### src/rtl/lif_cfg_pkg.sv
// ============================================================================
// Module  : lif_cfg_pkg
// Purpose : Shared types and frame layout for the LIF configuration sequencer.
// Revision: 1.0 - initial release
// ============================================================================
`default_nettype none

package lif_cfg_pkg;

    localparam int FRAME_W       = 23;

    localparam int WEIGHT_W      = 3;
    localparam int LEAK_RATE_W   = 8;
    localparam int THRESHOLD_W   = 8;
    localparam int LEAK_CYC_W    = 4;

    localparam int WEIGHT_MSB    = 22;
    localparam int LEAK_RATE_MSB = 19;
    localparam int THRESHOLD_MSB = 11;
    localparam int LEAK_CYC_MSB  = 3;

    typedef enum logic [1:0] {
        IDLE     = 2'd0,
        SHIFT    = 2'd1,
        WAIT_RDY = 2'd2,
        ACTIVE   = 2'd3
    } state_e;

    // Loader expects weight first, leak_cycles last, MSB first within each field.
    function automatic logic [FRAME_W-1:0] pack_frame(
        input logic [WEIGHT_W-1:0]    weight,
        input logic [LEAK_RATE_W-1:0] leak_rate,
        input logic [THRESHOLD_W-1:0] threshold,
        input logic [LEAK_CYC_W-1:0]  leak_cycles
    );
        logic [FRAME_W-1:0] f;
        f = '0;
        f[WEIGHT_MSB    -: WEIGHT_W]    = weight;
        f[LEAK_RATE_MSB -: LEAK_RATE_W] = leak_rate;
        f[THRESHOLD_MSB -: THRESHOLD_W] = threshold;
        f[LEAK_CYC_MSB  -: LEAK_CYC_W]  = leak_cycles;
        return f;
    endfunction

endpackage

`default_nettype wire

### src/rtl/lif_cfg_shifter.sv
// ============================================================================
// Module  : lif_cfg_shifter
// Purpose : Parallel-load, MSB-first shift register with bit counter and done.
// Revision: 1.0 - initial release
// ============================================================================
`default_nettype none

module lif_cfg_shifter
    import lif_cfg_pkg::*;
#(
    parameter int WIDTH = FRAME_W
) (
    input  logic             clk,
    input  logic             reset,
    input  logic             enable,
    input  logic             load,
    input  logic [WIDTH-1:0] frame_in,
    output logic             serial_out,
    output logic             done
);

    localparam int CNT_W = $clog2(WIDTH);

    logic [WIDTH-1:0] sreg_q,   sreg_d;
    logic [CNT_W-1:0] cnt_q,    cnt_d;
    logic             active_q, active_d;
    logic             serial_q, serial_d;
    logic             w_last;

    assign w_last     = active_q && (cnt_q == CNT_W'(WIDTH - 1));
    assign serial_out = serial_q;
    assign done       = w_last;

    // The first bit is presented straight from the load, so sreg only keeps the remainder.
    always_comb begin
        sreg_d   = sreg_q;
        cnt_d    = cnt_q;
        active_d = active_q;
        serial_d = serial_q;
        if (enable) begin
            if (load) begin
                sreg_d   = frame_in << 1;
                serial_d = frame_in[WIDTH-1];
                cnt_d    = '0;
                active_d = 1'b1;
            end else if (active_q) begin
                if (w_last) begin
                    serial_d = 1'b0;
                    active_d = 1'b0;
                    cnt_d    = '0;
                end else begin
                    serial_d = sreg_q[WIDTH-1];
                    sreg_d   = sreg_q << 1;
                    cnt_d    = cnt_q + CNT_W'(1);
                end
            end
        end
    end

    always_ff @(posedge clk) begin
        if (reset) begin
            sreg_q   <= '0;
            cnt_q    <= '0;
            active_q <= 1'b0;
            serial_q <= 1'b0;
        end else begin
            sreg_q   <= sreg_d;
            cnt_q    <= cnt_d;
            active_q <= active_d;
            serial_q <= serial_d;
        end
    end

endmodule

`default_nettype wire

### src/rtl/lif_cfg_sequencer.sv
// ============================================================================
// Module  : lif_cfg_sequencer
// Purpose : Serialises a parameter set to the LIF loader and gates neuron runs.
// Revision: 1.0 - initial release
// ============================================================================
`default_nettype none

module lif_cfg_sequencer
    import lif_cfg_pkg::*;
#(
    parameter int TIMEOUT = 64,
    parameter int FRAME_W = 23
) (
    input  logic                   clk,
    input  logic                   reset,
    input  logic                   enable,
    input  logic                   cfg_valid,
    output logic                   cfg_ready,
    input  logic [WEIGHT_W-1:0]    cfg_weight,
    input  logic [LEAK_RATE_W-1:0] cfg_leak_rate,
    input  logic [THRESHOLD_W-1:0] cfg_threshold,
    input  logic [LEAK_CYC_W-1:0]  cfg_leak_cycles,
    input  logic                   run_req,
    input  logic                   params_ready_in,
    output logic                   load_mode,
    output logic                   serial_data,
    output logic                   input_enable,
    output logic                   busy,
    output logic                   cfg_error
);

    state_e       state_q,        state_d;
    logic [7:0]   tmo_q,          tmo_d;
    logic         load_mode_q,    load_mode_d;
    logic         input_enable_q, input_enable_d;
    logic         cfg_error_q,    cfg_error_d;

    logic               w_accept;
    logic               w_shift_done;
    logic [FRAME_W-1:0] w_frame;

    assign cfg_ready    = (state_q == IDLE) || (state_q == ACTIVE);
    assign busy         = (state_q == SHIFT) || (state_q == WAIT_RDY);
    assign w_accept     = enable && cfg_valid && cfg_ready;
    assign w_frame      = pack_frame(cfg_weight, cfg_leak_rate, cfg_threshold, cfg_leak_cycles);

    assign load_mode    = load_mode_q;
    assign input_enable = input_enable_q;
    assign cfg_error    = cfg_error_q;

    lif_cfg_shifter #(
        .WIDTH      (FRAME_W)
    ) u_shifter (
        .clk        (clk),
        .reset      (reset),
        .enable     (enable),
        .load       (w_accept),
        .frame_in   (w_frame),
        .serial_out (serial_data),
        .done       (w_shift_done)
    );

    always_comb begin
        state_d        = state_q;
        tmo_d          = tmo_q;
        load_mode_d    = load_mode_q;
        input_enable_d = input_enable_q;
        cfg_error_d    = cfg_error_q;
        if (enable) begin
            case (state_q)
                IDLE: begin
                    input_enable_d = 1'b0;
                    if (w_accept) begin
                        state_d     = SHIFT;
                        load_mode_d = 1'b1;
                        cfg_error_d = 1'b0;
                    end
                end
                SHIFT: begin
                    input_enable_d = 1'b0;
                    if (w_shift_done) begin
                        state_d     = WAIT_RDY;
                        load_mode_d = 1'b0;
                        tmo_d       = '0;
                    end
                end
                WAIT_RDY: begin
                    if (params_ready_in) begin
                        state_d = ACTIVE;
                        tmo_d   = '0;
                    end else if (tmo_q == 8'(TIMEOUT - 1)) begin
                        state_d     = IDLE;
                        cfg_error_d = 1'b1;
                        tmo_d       = '0;
                    end else begin
                        tmo_d = tmo_q + 8'd1;
                    end
                end
                ACTIVE: begin
                    // A new parameter set outranks a simultaneous loss of params_ready.
                    if (w_accept) begin
                        state_d        = SHIFT;
                        load_mode_d    = 1'b1;
                        input_enable_d = 1'b0;
                        cfg_error_d    = 1'b0;
                    end else if (!params_ready_in) begin
                        state_d        = IDLE;
                        input_enable_d = 1'b0;
                    end else begin
                        input_enable_d = run_req;
                    end
                end
                default: begin
                    state_d        = IDLE;
                    load_mode_d    = 1'b0;
                    input_enable_d = 1'b0;
                end
            endcase
        end
    end

    always_ff @(posedge clk) begin
        if (reset) begin
            state_q        <= IDLE;
            tmo_q          <= '0;
            load_mode_q    <= 1'b0;
            input_enable_q <= 1'b0;
            cfg_error_q    <= 1'b0;
        end else begin
            state_q        <= state_d;
            tmo_q          <= tmo_d;
            load_mode_q    <= load_mode_d;
            input_enable_q <= input_enable_d;
            cfg_error_q    <= cfg_error_d;
        end
    end

endmodule

`default_nettype wire
### config.mk
export PLATFORM = ihp-sg13g2
export DESIGN_NAME = lif_cfg_sequencer
export DESIGN_NICKNAME = d
export VERILOG_FILES = /design/src/rtl/lif_cfg_pkg.sv /design/src/rtl/lif_cfg_shifter.sv /design/src/rtl/lif_cfg_sequencer.sv
export SDC_FILE = /design/constraint.sdc
export NUM_CORES = 1
export LEC_CHECK = 0
export BUFFER_PORTS_ARGS = -buffer_cell sg13g2_buf_2
export CORE_MARGIN = 22
export CORE_UTILIZATION = 57
export CTS_BUF_LIST = sg13g2_buf_16
export CTS_CLUSTER_DIAMETER = 150
export CTS_CLUSTER_SIZE = 8
export DETAILED_ROUTE_END_ITERATION = 8
export GPL_TIMING_DRIVEN = 0
export PLACE_DENSITY = 0.83
export SLEW_MARGIN = 30
export SYNTH_ARGS = -nofsm -noshare
export SYNTH_HDL_FRONTEND = slang
export SYNTH_SLANG_ARGS = --single-unit
### constraint.sdc
create_clock -name clk -period 1.33 [get_ports clk]
set_input_delay 0.266 -clock clk [delete_from_list [all_inputs] [get_ports clk]]
set_output_delay 0.266 -clock clk [all_outputs]
set_load 0.05 [all_outputs]
==> results of run 1 <==
cells in the final DEF (no fill, tap or decap), types with 2 or more instances in the layout:
cell      Yosys  final
dfrbpq_1     42     42
tiehi         1     42
buf_2         3     40
a21oi_1      38     37
o21ai_1      37     37
inv_1        25     31
mux2_1       18     18
buf_1         5     16
nor3_1       16     15
nor2_1       13     10
nand2_1       9      9
buf_16        0      9
buf_8         6      8
nand3_1       7      7
buf_4         1      7
nand4_1       5      5
a22oi_1       5      5
nor2b_2       4      4
nand2b_1      4      4
nor2b_1       4      4
nor2_2        0      3
and2_1        3      3
a221oi_1      3      3
xor2_1        3      3
or3_1         3      3
and3_1        2      2
metal layers:
metal | wire length, um | vias up | global-route usage [%]
Metal4 | 261 | 0 | 0.0542
Metal5 | 0 | - | 0
Metal2 | 4810 | 962 | 18.8
Metal3 | 3330 | 61 | 9.27
Metal1 | - | 1123 | -
cell type report:
class,instances,area [sq um]
tie,42,305
clock inverter,6,32.7
sequential,42,2060
fill,296,1570
clock buffer,9,408
inverter,25,136
timing repair buffer,57,573
buffer,14,196
multi-input combinational,178,1860
kinds of logic (layout without fill, tap and decap cells):
kind of cell | count (synthesis) | after routing | share of synthesized area [%]
other | 1 | 42 | 0.170
buffers and inverters | 40 | 111 | 8.35
xor gates and xnor gates | 4 | 4 | 1.36
DFF | 42 | 42 | 48.3
muxes | 18 | 18 | 7.67
AOI/OAI and AO/OA | 83 | 83 | 18.3
and+or+nand+nor | 73 | 73 | 15.9
state kept, by name, indices dropped and copies added, names as in the netlist:
register / count
input_enable: 1
u_shifter.sreg_q: 22
load_mode: 1
tmo_q: 8
u_shifter.active_q: 1
state_q: 2
u_shifter.cnt_q: 5
cfg_error: 1
u_shifter.serial_out: 1
worst reg2reg max path: stages (launching register included):
cell and delay, ns:
dfrbpq_1 0.23, and2_1 0.16, nand3_1 0.14, nand2_2 0.11, buf_8 0.10, buf_2 0.13
mux2_1 0.20, a21oi_1 0.08
timing repair:
action / CTS / global route
endpoints found under the setup margin: 34 / 28
hold endpoints to repair: 0 / 0
hold buffers: 0 / 0
gates resized for setup: 12 / 13
pin swaps: 5 / 2
setup buffers: 7 / 3
power by group through the flow:
| stage | clock network, uW | registers (uW) | logic, uW |
|---|---|---|---|
| 4_1_cts | 1420 | 1810 | 271 |
| 3_3_place_gp | 0 | 1820 | 245 |
| 5_1_grt | 1460 | 1810 | 310 |
| 6_report | 1400 | 1810 | 285 |
| 3_5_place_dp | 0 | 1820 | 259 |
| 2_1_floorplan | 0 | 1820 | 170 |
per-stage QoR:
step | TNS (ns) | setup WS, ns | cells | hold WS, ns
floorplan | 0 | 0.187 | 302 | 0.283
global placement | 0 | 0.00334 | 336 | 0.292
detailed placement | -8.27 | -0.376 | 350 | 0.298
CTS | 0 | 0.00378 | 372 | 0.265
global route | -0.130 | -0.0299 | 373 | 0.270
finish | 0 | 0.0604 | 373 | 0.279
final timing paths:
kind | slack (ns) | cells past startpoint | endpoint | start
max | 0.06 | 7 | u_shifter.sreg_q[13] | u_shifter.cnt_q[2]
min | 0.28 | 2 | u_shifter.cnt_q[4] | reset
max reg2reg | 0.06 | 7 | u_shifter.sreg_q[13] | u_shifter.cnt_q[2]
min reg2reg | 0.30 | 2 | load_mode | load_mode
==> metrics.json, run 1 <==
{
  "run_status": "finished, final reports clean",
  "p_seq_share_pct": 51.8,
  "viasPerCell": 5.75,
  "slowest_delay_ns": 0.23,
  "swShare_pct": 16.5,
  "first_pass_iters": 4,
  "gr-usage-all-layers_pct": 6.73,
  "floorplan.initialDensity_pct": 59.6,
  "drc_errors": 0,
  "final_hold_viol_count": 0,
  "path_class": "reg -> reg",
  "synthFlopType": "dfrbpq_1",
  "synth_top_area_share_pct": 48.3,
  "utilization_pct": 78.0,
  "vdd.ir_drop.worst_mv": 3.24,
  "max-slew-margin-rel_pct": 89.0,
  "via_count_of_the_first_global_routing_pass": 2132,
  "most_frequent_cell_after_synthesis": "dfrbpq_1",
  "buffer_ports.inserted": 34,
  "syn_inst": 261,
  "crit_end_category": "flip-flop",
  "fmax_mhz": 788,
  "cts_tree": "done",
  "insertedDiodeCount": 0,
  "route.vias.total": 2146,
  "power_leakage_uw": 0.140,
  "max_cap_violations": 0,
  "timing_worst_slew_pin_value_ns": 0.276,
  "synth.distinct_cells": 28,
  "timing.final.max_slew_violations": 0,
  "final_critical_path_share_of_the_clock_period_pct": 95.5,
  "fp.dieH_um": 130,
  "switchingPower_uw": 578,
  "area_growth_pct": 30.8,
  "synth_seq_cells": 42,
  "synthTopCellsByArea": "dfrbpq_1 48%, a21oi_1 8.1%, o21ai_1 7.9%, mux2_1 7.7%, nor3_1 3.4%",
  "finish.instance_area_sq_um": 5570,
  "coreArea_sq_um": 7150,
  "cts-root-buf": "buf_16",
  "nWellTaps": 0,
  "dpl.hpwl_mm": 6.06,
  "post_synth_instance_area_sq_um": 4260,
  "period_minus_slack_ns": 1.27,
  "overflow": 0,
  "critical-path-top-delay-family": "simple AND/OR/NAND/NOR gates",
  "largest_net_degree_at_the_start_of_global_routing": 9,
  "dieArea_sq_um": 17000,
  "clk-insertion-delay-late_ns": 0.16,
  "drt-wirelength-per-cell_um": 22.5,
  "cts-buffers-inserted": 9,
  "clock_sink_count": 42,
  "dpl_cell_area_sq_um": 4970,
  "cp_data_arrival_time_ns": 1.30,
  "grt_pass1_wl_mm": 13.0,
  "placement_rows": 22,
  "dr.first_iter.drc_count": 243,
  "post-synth-top-area-cell": "dfrbpq_1",
  "pwr-share-clk_pct": 40.1,
  "post_synth_most_frequent_cells": "42 x dfrbpq_1, 38 x a21oi_1, 37 x o21ai_1, 25 x inv_1, 18 x mux2_1",
  "yosysWarnings": 1,
  "cts_max_level": 3,
  "p_comb_share_pct": 8.1,
  "path_buf_inv": 2,
  "post_route_ant_nets": 0,
  "top_level_ports": 35,
  "totalWireLength_mm": 8.40,
  "design.final.nets": 398,
  "cellInternalPower_uw": 2920,
  "finClkSkew_ns": 0.00218,
  "setup_viol": 0,
  "total_power_uw": 3500,
  "master_of_the_slowest_instance_on_the_critical_path": "dfrbpq_1",
  "initial_antenna_violation_count": 0,
  "critical_path.startpoint_type": "flip-flop",
  "finalWeightedCongestion": 0.487,
  "post_cts_clock_slew_at_the_launch_and_capture_registers_of_the_worst_setup_and_hold_paths_ns": 0.02,
  "cp_cell_sequence": "and2_1 > nand3_1 > nand2_2 > buf_8 > buf_2 > mux2_1 > a21oi_1",
  "drive_gt1_share_pct": 20.1,
  "cts_buffer_depth": 2,
  "syn_avg_cell_area_sq_um": 16.3,
  "hp-class": "in -> reg",
  "required_ns": 1.36,
  "p_per_area_nw_per_um2": 628,
  "worstPathMaxFanout": 8,
  "fanout_violations": 0,
  "die_w_um": 130,
  "fraction_of_the_yosys_area_taken_by_sequential_cells_pct": 48.3
}
No activity file was read; power rests on OpenSTA's default activity.
==> run 2, diff against run 1 <==
--- a/config.mk
+++ b/config.mk
@@ -7,13 +7,13 @@
 export LEC_CHECK = 0
 export BUFFER_PORTS_ARGS = -buffer_cell sg13g2_buf_2
 export CORE_MARGIN = 22
-export CORE_UTILIZATION = 57
+export CORE_UTILIZATION = 55
 export CTS_BUF_LIST = sg13g2_buf_16
 export CTS_CLUSTER_DIAMETER = 150
 export CTS_CLUSTER_SIZE = 8
 export DETAILED_ROUTE_END_ITERATION = 8
 export GPL_TIMING_DRIVEN = 0
-export PLACE_DENSITY = 0.83
+export PLACE_DENSITY = 0.8
 export SLEW_MARGIN = 30
 export SYNTH_ARGS = -nofsm -noshare
 export SYNTH_HDL_FRONTEND = slang
==> run 2 against run 1 <==
Register-to-register slack about the same; via count shrank 3.2%; non-clock buffer count grew 3; wire length is 2.9% lower; hold slack improved by 0.0023 ns; flip-flop and latch count is the same; maximum frequency down 0.80%; count of clock-buffer cells in the layout unchanged; power grew 0.12%; combinational power fell by 2%; first-iteration DRC count down 38%.
==> metrics.json, run 2 (synthesis gave the netlist of run 1 again) <==
{
  "run_status": "finished, final reports clean",
  "slowest_delay": {"value": 0.22, "unit": "ns", "change": "about the same"},
  "dpl.hpwl": {"value": 6.16, "unit": "mm", "change": "+1.7%"},
  "die_w": {"value": 132, "unit": "um", "change": "+1.2%"},
  "post_layout_nonfiller_instances": {"value": 376, "change": "+0.80%"},
  "cts_tree": "done",
  "cts-root-buf": "buf_16",
  "grt_pass1_wl": {"value": 12.9, "unit": "mm", "change": "-0.56%"},
  "floorplan.initialDensity": {"value": 55.8, "unit": "%", "change": "-3.8 points"},
  "critical_path.startpoint_type": "flip-flop",
  "largest_net_degree_at_the_start_of_global_routing": {"value": 9, "change": "unchanged"},
  "drt-wirelength-per-cell": {"value": 21.7, "unit": "um", "change": "-3.7%"},
  "clk-insertion-delay-late": {"value": 0.16, "unit": "ns", "change": "about the same"},
  "period_minus_slack": {"value": 1.28, "unit": "ns", "change": "+0.0103 ns"},
  "fanout_violations": {"value": 0, "change": "unchanged"},
  "dr.first_iter.drc_count": {"value": 151, "change": "-38%"},
  "vdd.ir_drop.worst": {"value": 6.66, "unit": "mV", "change": "+110%"},
  "cts_max_level": {"value": 3, "change": "unchanged"},
  "numPlacedInstances": {"value": 350, "change": "unchanged"},
  "via_count_of_the_first_global_routing_pass": {"value": 2116, "change": "-0.75%"},
  "finalWeightedCongestion": {"value": 0.495, "change": "+1.6%"},
  "fmax": {"value": 781, "unit": "MHz", "change": "-0.80%"},
  "top_level_ports": {"value": 35, "change": "unchanged"},
  "area_growth_pct": 31.0,
  "drc_errors": {"value": 0, "change": "unchanged"},
  "initial_antenna_violation_count": {"value": 0, "change": "unchanged"},
  "final_critical_path_share_of_the_clock_period": {"value": 96.2, "unit": "%", "change": "+0.77 points"},
  "design.final.nets": {"value": 401, "change": "+0.75%"},
  "largest_register_ff_count": {"value": 22, "change": "unchanged"},
  "holdWs": {"value": 0.281, "unit": "ns", "change": "+0.00230 ns"},
  "wirelength_metal2": {"value": 4.74, "unit": "mm", "change": "-1.5%"},
  "buffer_ports.inserted": {"value": 34, "change": "unchanged"},
  "cp_data_arrival_time": {"value": 1.32, "unit": "ns", "change": "+0.02 ns"},
  "clock_sink_count": {"value": 42, "change": "unchanged"},
  "fp.dieH": {"value": 132, "unit": "um", "change": "+1.2%"},
  "reg_top3": "u_shifter.sreg_q: 22 flops, tmo_q: 8 flops, u_shifter.cnt_q: 5 flops",
  "max-slew-margin-rel": {"value": 89.9, "unit": "%", "change": "+0.96 points"},
  "preCtsSetupSlack": {"value": -0.382, "unit": "ns", "change": "-0.00625 ns"},
  "gr-usage-all-layers": {"value": 6.62, "unit": "%", "change": "-0.11 points"},
  "dieArea": {"value": 17400, "unit": "sq um", "change": "+2.4%"},
  "hp-class": "in -> reg",
  "overflow": {"value": 0, "change": "unchanged"},
  "first_pass_iters": {"value": 4, "change": "unchanged"},
  "mostFrequentLayoutCells": "42 x tiehi, 41 x buf_2, 40 x dfrbpq_1, 37 x a21oi_1, 37 x o21ai_1",
  "fillerInstances": {"value": 330, "change": "+11%"},
  "cp_cell_sequence": "nor2b_2 > nand3_1 > nand2_2 > buf_8 > buf_2 > mux2_1 > a21oi_1",
  "register_bank_with_the_most_flops": "u_shifter.sreg_q",
  "dpl_cell_area": {"value": 4970, "unit": "sq um", "change": "unchanged"},
  "setup_viol": {"value": 0, "change": "unchanged"},
  "timing.final.max_slew_violations": {"value": 0, "change": "unchanged"},
  "metal4_length": {"value": 213, "unit": "um", "change": "-18%"},
  "cts_buffer_depth": {"value": 2, "change": "unchanged"},
  "post_cts_clock_slew_at_the_launch_and_capture_registers_of_the_worst_setup_and_hold_paths": {"value": 0.02, "unit": "ns", "change": "about the same"},
  "drive_gt1_share": {"value": 19.9, "unit": "%", "change": "-0.16 points"},
  "coreArea": {"value": 7640, "unit": "sq um", "change": "+6.9%"},
  "viasPerCell": {"value": 5.53, "change": "-3.9%"},
  "insertedDiodeCount": {"value": 0, "change": "unchanged"},
  "final_hold_viol_count": {"value": 0, "change": "unchanged"},
  "metal3RoutedLength": {"value": 3.21, "unit": "mm", "change": "-3.7%"},
  "worst_slack": {"value": 0.0501, "unit": "ns", "change": "-0.0103 ns"},
  "worstPathMaxFanout": {"value": 8, "change": "unchanged"},
  "finClkSkew": {"value": 0.00573, "unit": "ns", "change": "+0.00356 ns"},
  "power_leakage": {"value": 0.172, "unit": "uW", "change": "+24%"},
  "most_common_cell_after_layout_fill_and_taps_aside": "tiehi",
  "cts-buffers-inserted": {"value": 9, "change": "unchanged"},
  "master_of_the_slowest_instance_on_the_critical_path": "dfrbpq_1",
  "crit_end_category": "flip-flop",
  "nWellTaps": {"value": 0, "change": "unchanged"},
  "ctsHoldBuffers": {"value": 0, "change": "unchanged"},
  "placement_rows": {"value": 23, "change": "+4.5%"},
  "max_cap_violations": {"value": 0, "change": "unchanged"},
  "finish.instance_area": {"value": 5580, "unit": "sq um", "change": "+0.13%"},
  "post_route_ant_nets": {"value": 0, "change": "unchanged"},
  "totalWireLength": {"value": 8.16, "unit": "mm", "change": "-2.9%"},
  "path_class": "reg -> reg",
  "p_per_area": {"value": 628, "unit": "nW/um^2", "change": "about the same"},
  "required": {"value": 1.37, "unit": "ns", "change": "about the same"},
  "timing_worst_slew_pin_value": {"value": 0.252, "unit": "ns", "change": "-0.0241 ns"},
  "route.vias.total": {"value": 2078, "change": "-3.2%"}
}
run 2: cell types whose count changed in the layout (fill, tap and decap cells not counted), sizes merged:
cell | before | now
buf | 80 | 83
run 2: power breakdown:
part / switching, uW / internal (uW)
Clock: 415 / 995
Sequential: 16.0 / 1800
Combinational: 150 / 130
run 2: path summary, 6_finish.rpt:
| kind | start | to | slack, ns | cells after the start |
|---|---|---|---|---|
| max | u_shifter.active_q | u_shifter.sreg_q[6] | 0.05 | 7 |
| min | reset | load_mode | 0.28 | 2 |
| max reg2reg | u_shifter.active_q | u_shifter.sreg_q[6] | 0.05 | 7 |
| min reg2reg | load_mode | load_mode | 0.30 | 2 |
run 2: area by class of cell:
type / count / area [sq um] / area share (%)
clock buffer: 9 / 408 / 7.32
clock inverter: 6 / 32.7 / 0.585
sequential: 42 / 2060 / 36.9
multi-input combinational: 178 / 1860 / 33.3
buffer: 14 / 196 / 3.51
tie: 42 / 305 / 5.46
timing repair buffer: 60 / 582 / 10.4
inverter: 25 / 136 / 2.44
run 2: repair_timing:
item	in CTS	in global routing
resized for setup	12	11
pin swaps	3	6
endpoints found under the setup margin	34	28
setup buffers	5	7
run 2: through the flow:
stage	power [uW]	util (%)	TNS (ns)
6_report	3500	73.1	0
3_5_place_dp	2080	65.1	-7.96
5_1_grt	3600	73.1	-0.0310
2_1_floorplan	1990	-	0
3_3_place_gp	2060	63.7	0
4_1_cts	3510	71.9	0
run 2: layer usage:
metal,share of wire [%],vias up,global-route usage [%]
Metal2,58,897,18.4
Metal4,2.6,0,0
Metal1,-,1129,-
Metal3,39,52,9.31
Metal5,0,-,0
run 2: critical path, delay by kind of cell (launching register included):
family | cells | cell delay (ns)
AO/OA/AOI/OAI | 1 | 0.07
buffers and inverters | 2 | 0.24
flip-flops | 1 | 0.22
AND/OR/NAND/NOR | 3 | 0.44
multiplexers | 1 | 0.18
